`src/rtl/gear_pkg.sv`:
```
// Shared types and speed-window helpers for the clutch-handshaked gear selector.
package gear_pkg;

  typedef enum logic [1:0] {
    DRIVE      = 2'd0,
    DISENGAGED = 2'd1,
    SYNC       = 2'd2
  } state_e;

  localparam int unsigned NEUTRAL = 0;

  function automatic int unsigned vel_max(input int unsigned vel_w);
    return (32'd1 << vel_w) - 32'd1;
  endfunction

  // Lower window edge; gear 1 always starts at standstill.
  function automatic int unsigned win_lo(input int unsigned g, input int unsigned step,
                                         input int unsigned margin, input int unsigned vel_w);
    int unsigned lo;
    if (g <= 1 || step * (g - 1) <= margin) lo = 0;
    else                                    lo = step * (g - 1) - margin;
    return (lo > vel_max(vel_w)) ? vel_max(vel_w) : lo;
  endfunction

  // Upper window edge; the top gear is open-ended.
  function automatic int unsigned win_hi(input int unsigned g, input int unsigned num_gears,
                                         input int unsigned step, input int unsigned margin,
                                         input int unsigned vel_w);
    int unsigned hi;
    if (g >= num_gears) return vel_max(vel_w);
    hi = step * g + margin;
    return (hi > vel_max(vel_w)) ? vel_max(vel_w) : hi;
  endfunction

endpackage

```
`src/rtl/gear_window_chk.sv`:
```
// Combinational speed-window check for one gear code (neutral, forward or reverse).
module gear_window_chk
  import gear_pkg::*;
#(
  parameter int unsigned NUM_GEARS   = 5,
  parameter int unsigned VEL_W       = 8,
  parameter int unsigned GEAR_W      = 3,
  parameter int unsigned STEP        = 20,
  parameter int unsigned MARGIN      = 5,
  parameter int unsigned REV_CODE    = 6,
  parameter int unsigned REV_MAX_VEL = 5
) (
  input  logic [GEAR_W-1:0] gear_code,
  input  logic [VEL_W-1:0]  velocity,
  output logic              in_window
);

  logic [VEL_W-1:0] lo;
  logic [VEL_W-1:0] hi;
  logic             fwd;

  // Select the window bounds of the addressed forward gear, then compare once.
  always_comb begin
    lo  = '0;
    hi  = '0;
    fwd = 1'b0;
    for (int unsigned g = 1; g <= NUM_GEARS; g++) begin
      if (gear_code == GEAR_W'(g)) begin
        fwd = 1'b1;
        lo  = VEL_W'(win_lo(g, STEP, MARGIN, VEL_W));
        hi  = VEL_W'(win_hi(g, NUM_GEARS, STEP, MARGIN, VEL_W));
      end
    end
    in_window = 1'b0;
    if (gear_code == GEAR_W'(NEUTRAL))       in_window = 1'b1;
    else if (gear_code == GEAR_W'(REV_CODE)) in_window = (velocity <= VEL_W'(REV_MAX_VEL));
    else if (fwd)                            in_window = (velocity >= lo) && (velocity <= hi);
  end

endmodule

```
`src/rtl/gear_shift_ctrl.sv`:
```
// Gear selector: validates requests against speed windows, commits after a clutch
// release plus synchroniser delay, and flags sustained out-of-window driving.
module gear_shift_ctrl
  import gear_pkg::*;
#(
  parameter int unsigned NUM_GEARS    = 5,
  parameter int unsigned VEL_W        = 8,
  parameter int unsigned GEAR_W       = 3,
  parameter int unsigned STEP         = 20,
  parameter int unsigned MARGIN       = 5,
  parameter int unsigned REV_CODE     = 6,
  parameter int unsigned REV_MAX_VEL  = 5,
  parameter int unsigned SHIFT_CYCLES = 4,
  parameter int unsigned ERR_CYCLES   = 8
) (
  input  logic                 clk,
  input  logic                 rst,
  input  logic                 clutch,
  input  logic                 reverse,
  input  logic [NUM_GEARS-1:0] gear_req,
  input  logic [VEL_W-1:0]     velocity_in,
  output logic [GEAR_W-1:0]    gear,
  output logic                 shifting,
  output logic                 shift_done,
  output logic                 shift_rej,
  output logic                 window_err
);

  localparam int unsigned SC_W  = (SHIFT_CYCLES > 1) ? $clog2(SHIFT_CYCLES) : 1;
  localparam int unsigned ERR_W = $clog2(ERR_CYCLES + 1);

  state_e              state_q, state_d;
  logic [GEAR_W-1:0]   gear_q, gear_d;
  logic [GEAR_W-1:0]   target_q, target_d;
  logic [SC_W-1:0]     sync_cnt_q, sync_cnt_d;
  logic [ERR_W-1:0]    err_cnt_q, err_cnt_d;
  logic                shift_done_q, shift_done_d;
  logic                shift_rej_q, shift_rej_d;
  logic                window_err_q, window_err_d;
  logic                shifting_q, shifting_d;

  logic [GEAR_W-1:0]   req_code;
  logic                req_ok;
  logic                req_in_win;
  logic                cur_in_win;
  logic                gear_fwd;

  gear_window_chk #(
    .NUM_GEARS(NUM_GEARS), .VEL_W(VEL_W), .GEAR_W(GEAR_W), .STEP(STEP),
    .MARGIN(MARGIN), .REV_CODE(REV_CODE), .REV_MAX_VEL(REV_MAX_VEL)
  ) u_tgt_chk (
    .gear_code(req_code),
    .velocity (velocity_in),
    .in_window(req_in_win)
  );

  gear_window_chk #(
    .NUM_GEARS(NUM_GEARS), .VEL_W(VEL_W), .GEAR_W(GEAR_W), .STEP(STEP),
    .MARGIN(MARGIN), .REV_CODE(REV_CODE), .REV_MAX_VEL(REV_MAX_VEL)
  ) u_cur_chk (
    .gear_code(gear_q),
    .velocity (velocity_in),
    .in_window(cur_in_win)
  );

  // Request decode: reverse wins, multi-hot forward requests are invalid.
  always_comb begin
    req_code = GEAR_W'(NEUTRAL);
    req_ok   = 1'b1;
    if (reverse) begin
      req_code = GEAR_W'(REV_CODE);
    end else if (!$onehot0(gear_req)) begin
      req_ok = 1'b0;
    end else begin
      for (int unsigned i = 0; i < NUM_GEARS; i++) begin
        if (gear_req[i]) req_code = GEAR_W'(i + 1);
      end
    end
  end

  assign gear_fwd = (gear_q != GEAR_W'(NEUTRAL)) && (gear_q <= GEAR_W'(NUM_GEARS));

  always_comb begin
    state_d      = state_q;
    gear_d       = gear_q;
    target_d     = target_q;
    sync_cnt_d   = sync_cnt_q;
    err_cnt_d    = '0;
    shift_done_d = 1'b0;
    shift_rej_d  = 1'b0;

    unique case (state_q)
      DRIVE: begin
        if (clutch) state_d = DISENGAGED;
      end
      DISENGAGED: begin
        if (req_ok) target_d = req_code;
        if (!clutch) begin
          if (req_ok && req_in_win) begin
            state_d    = SYNC;
            sync_cnt_d = SC_W'(SHIFT_CYCLES - 1);
          end else begin
            state_d     = DRIVE;
            shift_rej_d = 1'b1;
          end
        end
      end
      SYNC: begin
        if (clutch) begin
          state_d = DISENGAGED;
        end else if (sync_cnt_q == '0) begin
          state_d      = DRIVE;
          gear_d       = target_q;
          shift_done_d = 1'b1;
        end else begin
          sync_cnt_d = sync_cnt_q - SC_W'(1);
        end
      end
      default: state_d = DRIVE;
    endcase

    // Out-of-window persistence only counts while cruising in a forward gear.
    if (state_q == DRIVE && state_d == DRIVE && gear_fwd && !cur_in_win) begin
      err_cnt_d = (err_cnt_q >= ERR_W'(ERR_CYCLES)) ? err_cnt_q : err_cnt_q + ERR_W'(1);
    end
    window_err_d = (err_cnt_d >= ERR_W'(ERR_CYCLES));
    shifting_d   = (state_d != DRIVE);
  end

  always_ff @(posedge clk) begin
    if (!rst) begin
      state_q      <= DRIVE;
      gear_q       <= '0;
      target_q     <= '0;
      sync_cnt_q   <= '0;
      err_cnt_q    <= '0;
      shift_done_q <= 1'b0;
      shift_rej_q  <= 1'b0;
      window_err_q <= 1'b0;
      shifting_q   <= 1'b0;
    end else begin
      state_q      <= state_d;
      gear_q       <= gear_d;
      target_q     <= target_d;
      sync_cnt_q   <= sync_cnt_d;
      err_cnt_q    <= err_cnt_d;
      shift_done_q <= shift_done_d;
      shift_rej_q  <= shift_rej_d;
      window_err_q <= window_err_d;
      shifting_q   <= shifting_d;
    end
  end

  assign gear       = gear_q;
  assign shifting   = shifting_q;
  assign shift_done = shift_done_q;
  assign shift_rej  = shift_rej_q;
  assign window_err = window_err_q;

endmodule

```
`config.mk`:
```
export PLATFORM = asap7
export DESIGN_NAME = gear_shift_ctrl
export DESIGN_NICKNAME = d
export VERILOG_FILES = /design/src/rtl/gear_pkg.sv /design/src/rtl/gear_window_chk.sv /design/src/rtl/gear_shift_ctrl.sv
export SDC_FILE = /design/constraint.sdc
export NUM_CORES = 1
export LEC_CHECK = 0
export ABC_AREA = 1
export BUFFER_PORTS_ARGS = -buffer_cell BUFx2_ASAP7_75t_R
export CAP_MARGIN = 20
export CORE_UTILIZATION = 41
export CORNER = BC
export CTS_CLUSTER_DIAMETER = 8
export DETAILED_ROUTE_END_ITERATION = 10
export HOLD_SLACK_MARGIN = 3.0
export PLACE_DENSITY = 0.67
export SYNTH_ARGS = -nofsm -noshare
export SYNTH_HDL_FRONTEND = slang
export SYNTH_SLANG_ARGS = --single-unit
```
`constraint.sdc`:
```
# times in ps, capacitances in fF
create_clock -name clk -period 470 [get_ports clk]
set_input_delay 47 -clock clk [delete_from_list [all_inputs] [get_ports clk]]
set_output_delay 47 -clock clk [all_outputs]
set_load 1 [all_outputs]
```
==> out/results.ini, run 1 <==
[status]
status=completed

[power_and_ir_drop]
p_sw_w=0.0000476
ir_worst_vdd_mv=1.15
power_frac_seq=0.431
power_w=0.000131
power.density_nw_per_um2=4160
pwr-share-clk=0.220
combPwrFrac=0.350
leakage_nw=19.7
swShare=0.363
intPower_w=0.0000836

[floorplan]
io-pin-count=24
start_util=0.425
rows=30
fp.dieW_um=10.4
fp.dieArea_um2=107
coreArea_um2=67.4
die_y_um=10.4

[global_routing]
grt_pass1_wl_um=853
first_global_vias=1976
grt_max_degree=11
grt_overflow=0
gr-usage-all-layers=0.0586

[critical_path]
rr_endpoint=err_cnt_q[3]$_SDFF_PN0_
path_max_fanout=7
crit_type=in2reg
cp_common_cell=NAND2x2
crit_slowest_cell=NAND2x2
cp-start-kind=input port
required_ps=492
crit_path_cell_trace=BUFx2, INVx3, NAND2x2, OAI21x1, NAND2x2, NOR2x2, NAND2x2, NAND2x2, AND2x4, OAI21x1, NOR2x1, AOI21x1, AOI21x1, OAI21x1, NAND3x1, AOI21x1
rrSetupSlack_ps=225
cp_data_arrival_time_ps=293
r2r_start=gear[0]$_SDFFE_PN0P_
reg2reg_depth=9
slowest_delay_ps=25
end_kind=flop

[clocking]
cts_tree=done
clkLatencyLatePin_ps=33
cts_root_buf=BUFx2
postCtsHoldBufs=0
htreeDepth=1
post_cts_resized=0
cts_buffers=3
clk_pin_slew_ps=22
postCtsSetupBuffers=0
cts_sinks=17
clockBufferDepth=2

[min_path]
min-delay-start=rst
hold_path_class=in2reg
min_to=target_q[2]$_SDFFE_PN0P_
min_path_cells=2

[sta]
max-slew-margin-rel=0.801
rsz0062_at_grt=no
max_slew.worst_pin.slew_ps=63.6
fin_hold_ws_ps=31.5
drv_slew=0
hold_viol_final=0
fin_crit_ps=271
setup_ws_ps=199
setup_violations=0
finClkSkew_ps=2.02
tns_ps=0
post-route-period-util=0.577
max_freq_mhz=3690

[place]
gp_congestion=0.546
dpl_cell_area_um2=31.2
preCtsSetupSlack_ps=162
dp_hpwl_um=440
port_buffers=23

[detailed_routing]
drc=0
wire_per_inst_um=1.45
drtIter0Drc=39
routed_wl_um=497
num_vias=2073
viasPerCell=6.04
first_pass_iters=3
drtAntennaViolNets=0

[layout]
final_area_um2=31.5
syn2layout_area_growth_pct=10.1
drive_gt1_frac=0.261
antenna_cells=0
nets=301

[synthesis]
synth_area_um2=28.7
syn_inst=266
yosysSeqAreaShare=0.173
syn-num-nets=283
synth_warnings=1
syn_avg_cell_area_um2=0.108
synth_cell_types=33
ys_ff_latch=17

[run]
max_cap_violations=0

[power by group through the flow]
| stage | clock network [W] | registers [W] | logic, W |
|---|---|---|---|
| 2_1_floorplan | 0 | 0.0000585 | 0.0000389 |
| 3_3_place_gp | 0 | 0.0000587 | 0.0000458 |
| 3_5_place_dp | 0 | 0.0000587 | 0.0000461 |
| 4_1_cts | 0.0000291 | 0.0000565 | 0.0000461 |
| 5_1_grt | 0.0000305 | 0.0000566 | 0.0000481 |
| 6_report | 0.0000288 | 0.0000565 | 0.0000459 |
[how the worst max path moves through the flow]
stage / slack, ps / to / from
6_report: 199 / sync_cnt_q[0]$_SDFFE_PN0P_ / gear_req[4]
3_5_place_dp: 162 / sync_cnt_q[1]$_SDFFE_PN0P_ / gear_req[2]
3_3_place_gp: 167 / sync_cnt_q[0]$_SDFFE_PN0P_ / gear_req[4]
5_1_grt: 188 / sync_cnt_q[1]$_SDFFE_PN0P_ / gear_req[4]
4_1_cts: 199 / sync_cnt_q[0]$_SDFFE_PN0P_ / gear_req[2]
2_1_floorplan: 201 / sync_cnt_q[0]$_SDFFE_PN0P_ / gear_req[0]
[kinds of logic (layout without fill, tap and decap cells)]
logic type               count (synthesis)  after routing  share of synthesized area
adder cells (fa/ha/maj)                  1              1                    0.00458
XOR/XNOR                                 4              4                     0.0224
buffers and inverters                   58             75                      0.104
AO/OA/AOI/OAI                           80             80                      0.319
AND/OR/NAND/NOR                        106            106                      0.378
flip-flops                              17             17                      0.173
[flip-flops by register name, indices dropped and copies added, names as in the netlist]
register / cells
sync_cnt_q: 2
shift_done: 1
gear: 3
shift_rej: 1
shifting: 1
err_cnt_q: 4
target_q: 3
state_q: 2
[synthesized netlist by cell type (all sizes together)]
| cell | instances | area share |
|---|---|---|
| AND4 | 1 | 0.0036 |
| OA211 | 8 | 0.033 |
| AO21 | 15 | 0.046 |
| INV | 48 | 0.075 |
| AO221 | 1 | 0.0051 |
| NAND2 | 39 | 0.14 |
| OR4 | 1 | 0.0036 |
| AND3 | 2 | 0.0061 |
| OA21 | 3 | 0.011 |
| AOI22 | 3 | 0.015 |
| XOR2 | 4 | 0.022 |
| DFFHQN | 17 | 0.17 |
| BUF | 10 | 0.029 |
| OA221 | 1 | 0.0081 |
| AND5 | 1 | 0.0041 |
| AOI21 | 21 | 0.085 |
| AND2 | 14 | 0.047 |
| MAJ | 1 | 0.0046 |
| OR3 | 1 | 0.0031 |
| OR2 | 1 | 0.0031 |
| OA22 | 1 | 0.0051 |
| OAI21 | 25 | 0.10 |
| AO32 | 2 | 0.0081 |
| NAND3 | 10 | 0.056 |
| NOR2 | 36 | 0.12 |
[through the flow]
step	util	cells
after global placement	0.464	339
final	0.468	343
after global routing	0.468	343
after CTS	0.468	343
after detailed placement	0.464	339
after floorplan	-	266
[layout by cell type, fill, tap and decap left out, drive strengths merged]
cell     n
DFFHQN  17
OA22     1
AOI21   21
AND4     1
NAND3   10
OR3      1
NAND2   39
OR2      1
MAJ      1
AND5     1
OR4      1
NOR2    36
AO221    1
AND2    14
INV     48
XOR2     4
OA221    1
AO21    15
AOI22    3
OAI21   25
AO32     2
AND3     2
OA211    8
OA21     3
BUF     27
[worst max-delay path: cells and delay by family]
family          cells  cell delay [ps]
compound gates      6               77
buf+inv             2               26
simple gates        8              138
[metal layers]
layer	GRT usage	vias up	routed length, um	part of all wire
M1	-	894	-	-
M2	0.135	1098	211	0.42
M3	0.121	68	250	0.50
M4	0.0138	13	22	0.044
M5	0.0124	0	13	0.026
M6	0	0	0	0
M7	0	-	0	0
[layout make-up]
type	count	area [um2]
multi-input combinational	191	20.7
sequential	17	4.96
fill	415	35.8
clock buffer	4	0.292
inverter	48	2.14
timing repair buffer	23	1.68
tap	60	1.75
Note: power is estimated with default switching activity, not from simulation.
==> run 2: changes to the inputs <==
==> constraint.sdc (replaced) <==
# times in ps, capacitances in fF
create_clock -name clk -period 270 [get_ports clk]
set_input_delay 27 -clock clk [delete_from_list [all_inputs] [get_ports clk]]
set_output_delay 27 -clock clk [all_outputs]
set_load 1 [all_outputs]
==> run 2 against run 1 <==
Die area stayed put. Sequential share of layout area is 1.2 points lower. Flip-flop and latch count stayed put. Critical path type is now reg2reg.
==> out/results.ini, run 2 (synthesis gave the netlist of run 1 again) <==
[place]
dp_hpwl_um=450  ; +2.4%
dpl_cell_area_um2=34.0  ; +8.7%
port_buffers=23  ; unchanged
gp_congestion=0.520  ; -4.8%

[sta]
max_slew.worst_pin.slew_ps=47.1  ; -16.6 ps
drv_slew=0  ; unchanged
hold_viol_final=0  ; unchanged
max-slew-margin-rel=0.853  ; +0.0518
rsz0062_at_grt=no
finClkSkew_ps=2.38  ; +0.366 ps
setup_violations=0  ; unchanged
post-route-period-util=0.890
fin_crit_ps=240
max_freq_mhz=4160

[floorplan]
rows=30  ; unchanged
fp.dieArea_um2=107  ; unchanged
coreArea_um2=67.4  ; unchanged
start_util=0.425  ; unchanged
fp.dieW_um=10.4  ; unchanged
die_y_um=10.4  ; unchanged
io-pin-count=24  ; unchanged

[layout]
drive_gt1_frac=0.334  ; +0.0729
syn2layout_area_growth_pct=19.5
final_common_cell=INVx1
nFillCells=415  ; unchanged
top_register=err_cnt_q
antenna_cells=0  ; unchanged
final_area_um2=34.2  ; +8.6%
nets=332  ; +10%
largest_reg_flops=4  ; unchanged
final_cell_mix=46 x INVx1, 33 x NOR2x1, 31 x NAND2x1, 31 x BUFx3, 27 x BUFx2

[global_routing]
grt_overflow=0  ; unchanged
first_global_vias=2070  ; +4.8%
grt_pass1_wl_um=853  ; unchanged
gr-usage-all-layers=0.0587  ; +0.000169
grt_max_degree=11  ; unchanged

[clocking]
cts_buffers=3  ; unchanged
post_cts_resized=0  ; unchanged
postCtsHoldBufs=0  ; unchanged
clockBufferDepth=2  ; unchanged
clk_pin_slew_ps=21  ; about the same
htreeDepth=1  ; unchanged
clkLatencyLatePin_ps=32  ; about the same
cts_tree=done
postCtsSetupBuffers=0  ; unchanged
cts_root_buf=BUFx2
cts_sinks=17  ; unchanged

[critical_path]
cp-start-kind=flop
cp_data_arrival_time_ps=266  ; -28 ps
end_kind=flop
path_max_fanout=6  ; -1
crit_type=reg2reg
rr_endpoint=err_cnt_q[2]$_SDFF_PN0_
cp-startpoint=gear[2]$_SDFFE_PN0P_
r2r_start=gear[2]$_SDFFE_PN0P_
crit_end=err_cnt_q[2]$_SDFF_PN0_
rrSetupSlack_ps=30  ; -195 ps
reg2reg_depth=9  ; unchanged
required_ps=295  ; -197 ps

[power_and_ir_drop]
combPwrFrac=0.382  ; +0.032
ir_worst_vdd_mv=2.04  ; +77%
power_w=0.000239  ; +82%
power.density_nw_per_um2=6980  ; +68%
pwr-share-clk=0.207  ; -0.013
p_sw_w=0.0000842  ; +77%
leakage_nw=22.7  ; +15%
swShare=0.352  ; -0.0104
power_frac_seq=0.411  ; -0.020
intPower_w=0.000155  ; +85%

[detailed_routing]
wire_per_inst_um=1.34  ; -7.4%
viasPerCell=5.85  ; -3.2%
routed_wl_um=502  ; +1.0%
drc=0  ; unchanged
drtIter0Drc=44  ; +13%
drtAntennaViolNets=0  ; unchanged
first_pass_iters=2  ; -1
num_vias=2187  ; +5.5%

[run]
max_cap_violations=0  ; unchanged

[min_path]
hold_path_class=in2reg
min_path_cells=2  ; unchanged

[status]
status=completed

[run 2: critical path: stages, from the launching register on]
cell and delay (ps):
DFFHQNx1 50, INVx1 21, AND3x1 39, NOR2x1 23, AO221x1 25, AO21x1 15
AO32x1 23, OAI21x1 7, OAI21x1 17, NOR2x1 10
[run 2: final cells by class]
type,instances,area [um2],area share
inverter,48,2.14,0.0626
tap,60,1.75,0.0511
timing repair buffer,54,4.39,0.128
sequential,17,4.96,0.145
clock buffer,4,0.292,0.00851
multi-input combinational,191,20.7,0.605
[run 2: per-layer routing]
metal	part of all wire	wire, um	global-route usage
M7	0	0	0
M6	0	0	0
M5	0.028	14	0.0139
M4	0.044	22	0.0141
M3	0.52	259	0.126
M2	0.41	206	0.128
[run 2: worst min-delay path by stage]
stage,end,slack (ps),start
after floorplan,target_q[2]$_SDFFE_PN0P_,29,rst
after global placement,target_q[1]$_SDFFE_PN0P_,48,target_q[1]$_SDFFE_PN0P_
after detailed placement,target_q[1]$_SDFFE_PN0P_,49,target_q[1]$_SDFFE_PN0P_
after CTS,target_q[2]$_SDFFE_PN0P_,11,rst
after global routing,target_q[2]$_SDFFE_PN0P_,11,rst
final,target_q[2]$_SDFFE_PN0P_,12,rst
[run 2: power by group through the flow]
stage / Sequential [W] / Clock [W] / Combinational [W]
2_1_floorplan: 0.000102 / 0 / 0.0000676
3_3_place_gp: 0.000102 / 0 / 0.0000913
3_5_place_dp: 0.000102 / 0 / 0.0000919
4_1_cts: 0.0000983 / 0.0000500 / 0.0000920
5_1_grt: 0.0000984 / 0.0000530 / 0.0000957
6_report: 0.0000983 / 0.0000494 / 0.0000914
[run 2: per-stage QoR]
| stage | setup slack [ps] | std cells | hold slack (ps) | setup TNS (ps) | utilization |
|---|---|---|---|---|---|
| final | 29.6 | 374 | 12.0 | 0 | 0.508 |
| after global routing | 19.9 | 374 | 11.2 | 0 | 0.508 |
| after CTS | 29.1 | 374 | 11.2 | 0 | 0.508 |
| after detailed placement | -1.97 | 370 | 48.7 | -5.84 | 0.504 |
| after global placement | -0.529 | 370 | 47.9 | -0.981 | 0.504 |
| after floorplan | 20.9 | 266 | 29.2 | 0 | - |
==> run 3: changes to the inputs <==
--- a/config.mk
+++ b/config.mk
@@ -10,6 +10,7 @@
 export CAP_MARGIN = 20
 export CORE_UTILIZATION = 41
 export CORNER = BC
+export CTS_BUF_LIST = BUFx4_ASAP7_75t_R BUFx8_ASAP7_75t_R
 export CTS_CLUSTER_DIAMETER = 8
 export DETAILED_ROUTE_END_ITERATION = 10
 export HOLD_SLACK_MARGIN = 3.0
==> run 3 against run 2 <==
Design area rose by 0.34%. Count of clock-buffer cells in the layout did not move. Global-route usage did not move. Fmax rose by 0.44%. Combinational power barely moved. Clock power rose by 31%. First-iteration DRC count rose by 9.1%. Register-to-register slack barely moved. Power rose by 6.7%. Critical endpoint unchanged. Largest cell class unchanged.
==> out/results.ini, run 3 (synthesis gave the netlist of run 1 again) <==
[critical_path]
cp_data_arrival_time_ps=269  ; +4 ps
cp-start-kind=flop
r2r_start=gear[2]$_SDFFE_PN0P_
cp_num_buf_inv=1  ; unchanged
reg2reg_depth=9  ; unchanged
end_kind=flop
crit_type=reg2reg
cp-startpoint=gear[2]$_SDFFE_PN0P_
cpLargestDelayFamily=compound AO/OA/AOI/OAI gates
slowest_delay_ps=48  ; -2 ps
crit_slowest_cell=DFFHQNx1
path_max_fanout=6  ; unchanged
crit_cells=9  ; unchanged
crit_path_cell_trace=INVx1, AND3x1, NOR2x1, AO221x1, AO21x1, AO32x1, OAI21x1, OAI21x1, NOR2x1
required_ps=300  ; +5 ps

[floorplan]
fp.dieW_um=10.4  ; unchanged
fp.dieArea_um2=107  ; unchanged
coreArea_um2=67.4  ; unchanged
io-pin-count=24  ; unchanged
start_util=0.425  ; unchanged
rows=30  ; unchanged
die_y_um=10.4  ; unchanged

[min_path]
hold_path_class=in2reg
min-delay-start=rst
min_path_cells=2  ; unchanged

[global_routing]
grt_max_degree=11  ; unchanged
grt_overflow=0  ; unchanged
gr-usage-all-layers=0.0587  ; unchanged
grt_pass1_wl_um=853  ; unchanged
first_global_vias=2070  ; unchanged

[clocking]
postCtsSetupBuffers=0  ; unchanged
postCtsHoldBufs=0  ; unchanged
cts_tree=done
cts_buffers=3  ; unchanged
cts_sinks=17  ; unchanged
cts_root_buf=BUFx4
post_cts_resized=0  ; unchanged
clkLatencyLatePin_ps=37  ; +5 ps
clk_pin_slew_ps=15  ; -7 ps
clockBufferDepth=2  ; unchanged
htreeDepth=1  ; unchanged

[detailed_routing]
wl_m3_um=259  ; unchanged
wire_per_inst_um=1.34  ; unchanged
drc=0  ; unchanged
viasPerCell=5.84  ; about the same
wl_m2_um=206  ; unchanged
wl_m4_um=22  ; unchanged
drtIter0Drc=48  ; +9.1%
routed_wl_um=502  ; unchanged
num_vias=2185  ; -0.091%
drtAntennaViolNets=0  ; unchanged
first_pass_iters=2  ; unchanged

[layout]
largest_reg_flops=4  ; unchanged
drive_gt1_frac=0.334  ; unchanged
top_register=err_cnt_q
antenna_cells=0  ; unchanged
fin_util=0.510  ; +0.00173
final_cell_mix=46 x INVx1, 33 x NOR2x1, 31 x NAND2x1, 31 x BUFx3, 25 x OAI21x1
final_common_cell=INVx1
nFillCells=415  ; unchanged
nets=332  ; unchanged
syn2layout_area_growth_pct=19.9

[sta]
max_freq_mhz=4180  ; +0.44%
fin_crit_ps=239  ; -1.06 ps
max_slew.worst_pin.slew_ps=47.1  ; -0.0000610 ps
drv_slew=0  ; unchanged
hold_viol_final=0  ; unchanged
post-route-period-util=0.886  ; -0.00391
finClkSkew_ps=1.54  ; -0.844 ps
rsz0062_at_grt=no
setup_violations=0  ; unchanged
max-slew-margin-rel=0.853  ; unchanged

[status]
status=completed

[power_and_ir_drop]
ir_worst_vdd_mv=2.35  ; +15%
leakage_nw=22.8  ; +0.58%
power.density_nw_per_um2=7430  ; +6.4%
power_w=0.000255  ; +6.7%

[place]
port_buffers=23  ; unchanged
dp_hpwl_um=450  ; unchanged
gp_congestion=0.520  ; unchanged

[run]
max_cap_violations=0  ; unchanged

==> run 3: cell count changes in the layout (fill, tap and decap cells not counted) <==
cell / change
BUFx2: -4
BUFx4: +4
==> run 3: cell type report <==
cell class                      count  area (um2)  share of cell area
Inverter                           48        2.14              0.0624
Clock buffer                        4       0.408              0.0119
Multi-Input combinational cell    191        20.7               0.603
Sequential cell                    17        4.96               0.144
Tap cell                           60        1.75              0.0509
Timing Repair Buffer               54        4.39               0.128
==> run 3: worst register-to-register path, delay by kind of cell, from the launching register on <==
kind | cells | stage delay [ps]
flip-flops | 1 | 48
AO/OA/AOI/OAI | 5 | 89
AND/OR/NAND/NOR | 3 | 74
buffers and inverters | 1 | 21
==> run 3: path summary, 6_finish.rpt <==
path	to	slack (ps)
max reg2reg	err_cnt_q[2]$_SDFF_PN0_	31
min	target_q[2]$_SDFFE_PN0P_	8
max	err_cnt_q[2]$_SDFF_PN0_	31
min reg2reg	target_q[1]$_SDFFE_PN0P_	48
==> run 3: per-layer routing <==
metal / global-route usage / part of all wire / vias to the layer above
M1: - / - / 956
M5: 0.0139 / 0.028 / 0
M7: 0 / 0 / -
M4: 0.0141 / 0.044 / 13
M3: 0.126 / 0.52 / 47
M2: 0.128 / 0.41 / 1169
M6: 0 / 0 / 0
==> run 3: metrics by stage <==
stage               hold WS, ps  instances  setup TNS [ps]  setup slack, ps  area (um2)
detailed placement         48.7        370           -5.84            -1.97        34.0
finish                     8.42        374               0             30.7        34.4
floorplan                  29.2        266               0             20.9        28.6
CTS                        7.66        374               0             30.2        34.4
global placement           47.9        370          -0.981           -0.529        34.0
global route               8.24        374               0             20.9        34.4
==> run 3: power by group <==
| group | switching [W] | internal, W | total (W) |
|---|---|---|---|
| Combinational | 0.0000534 | 0.0000380 | 0.0000914 |
| Clock | 0.0000296 | 0.0000354 | 0.0000649 |
| Sequential | 0.00000123 | 0.0000976 | 0.0000989 |
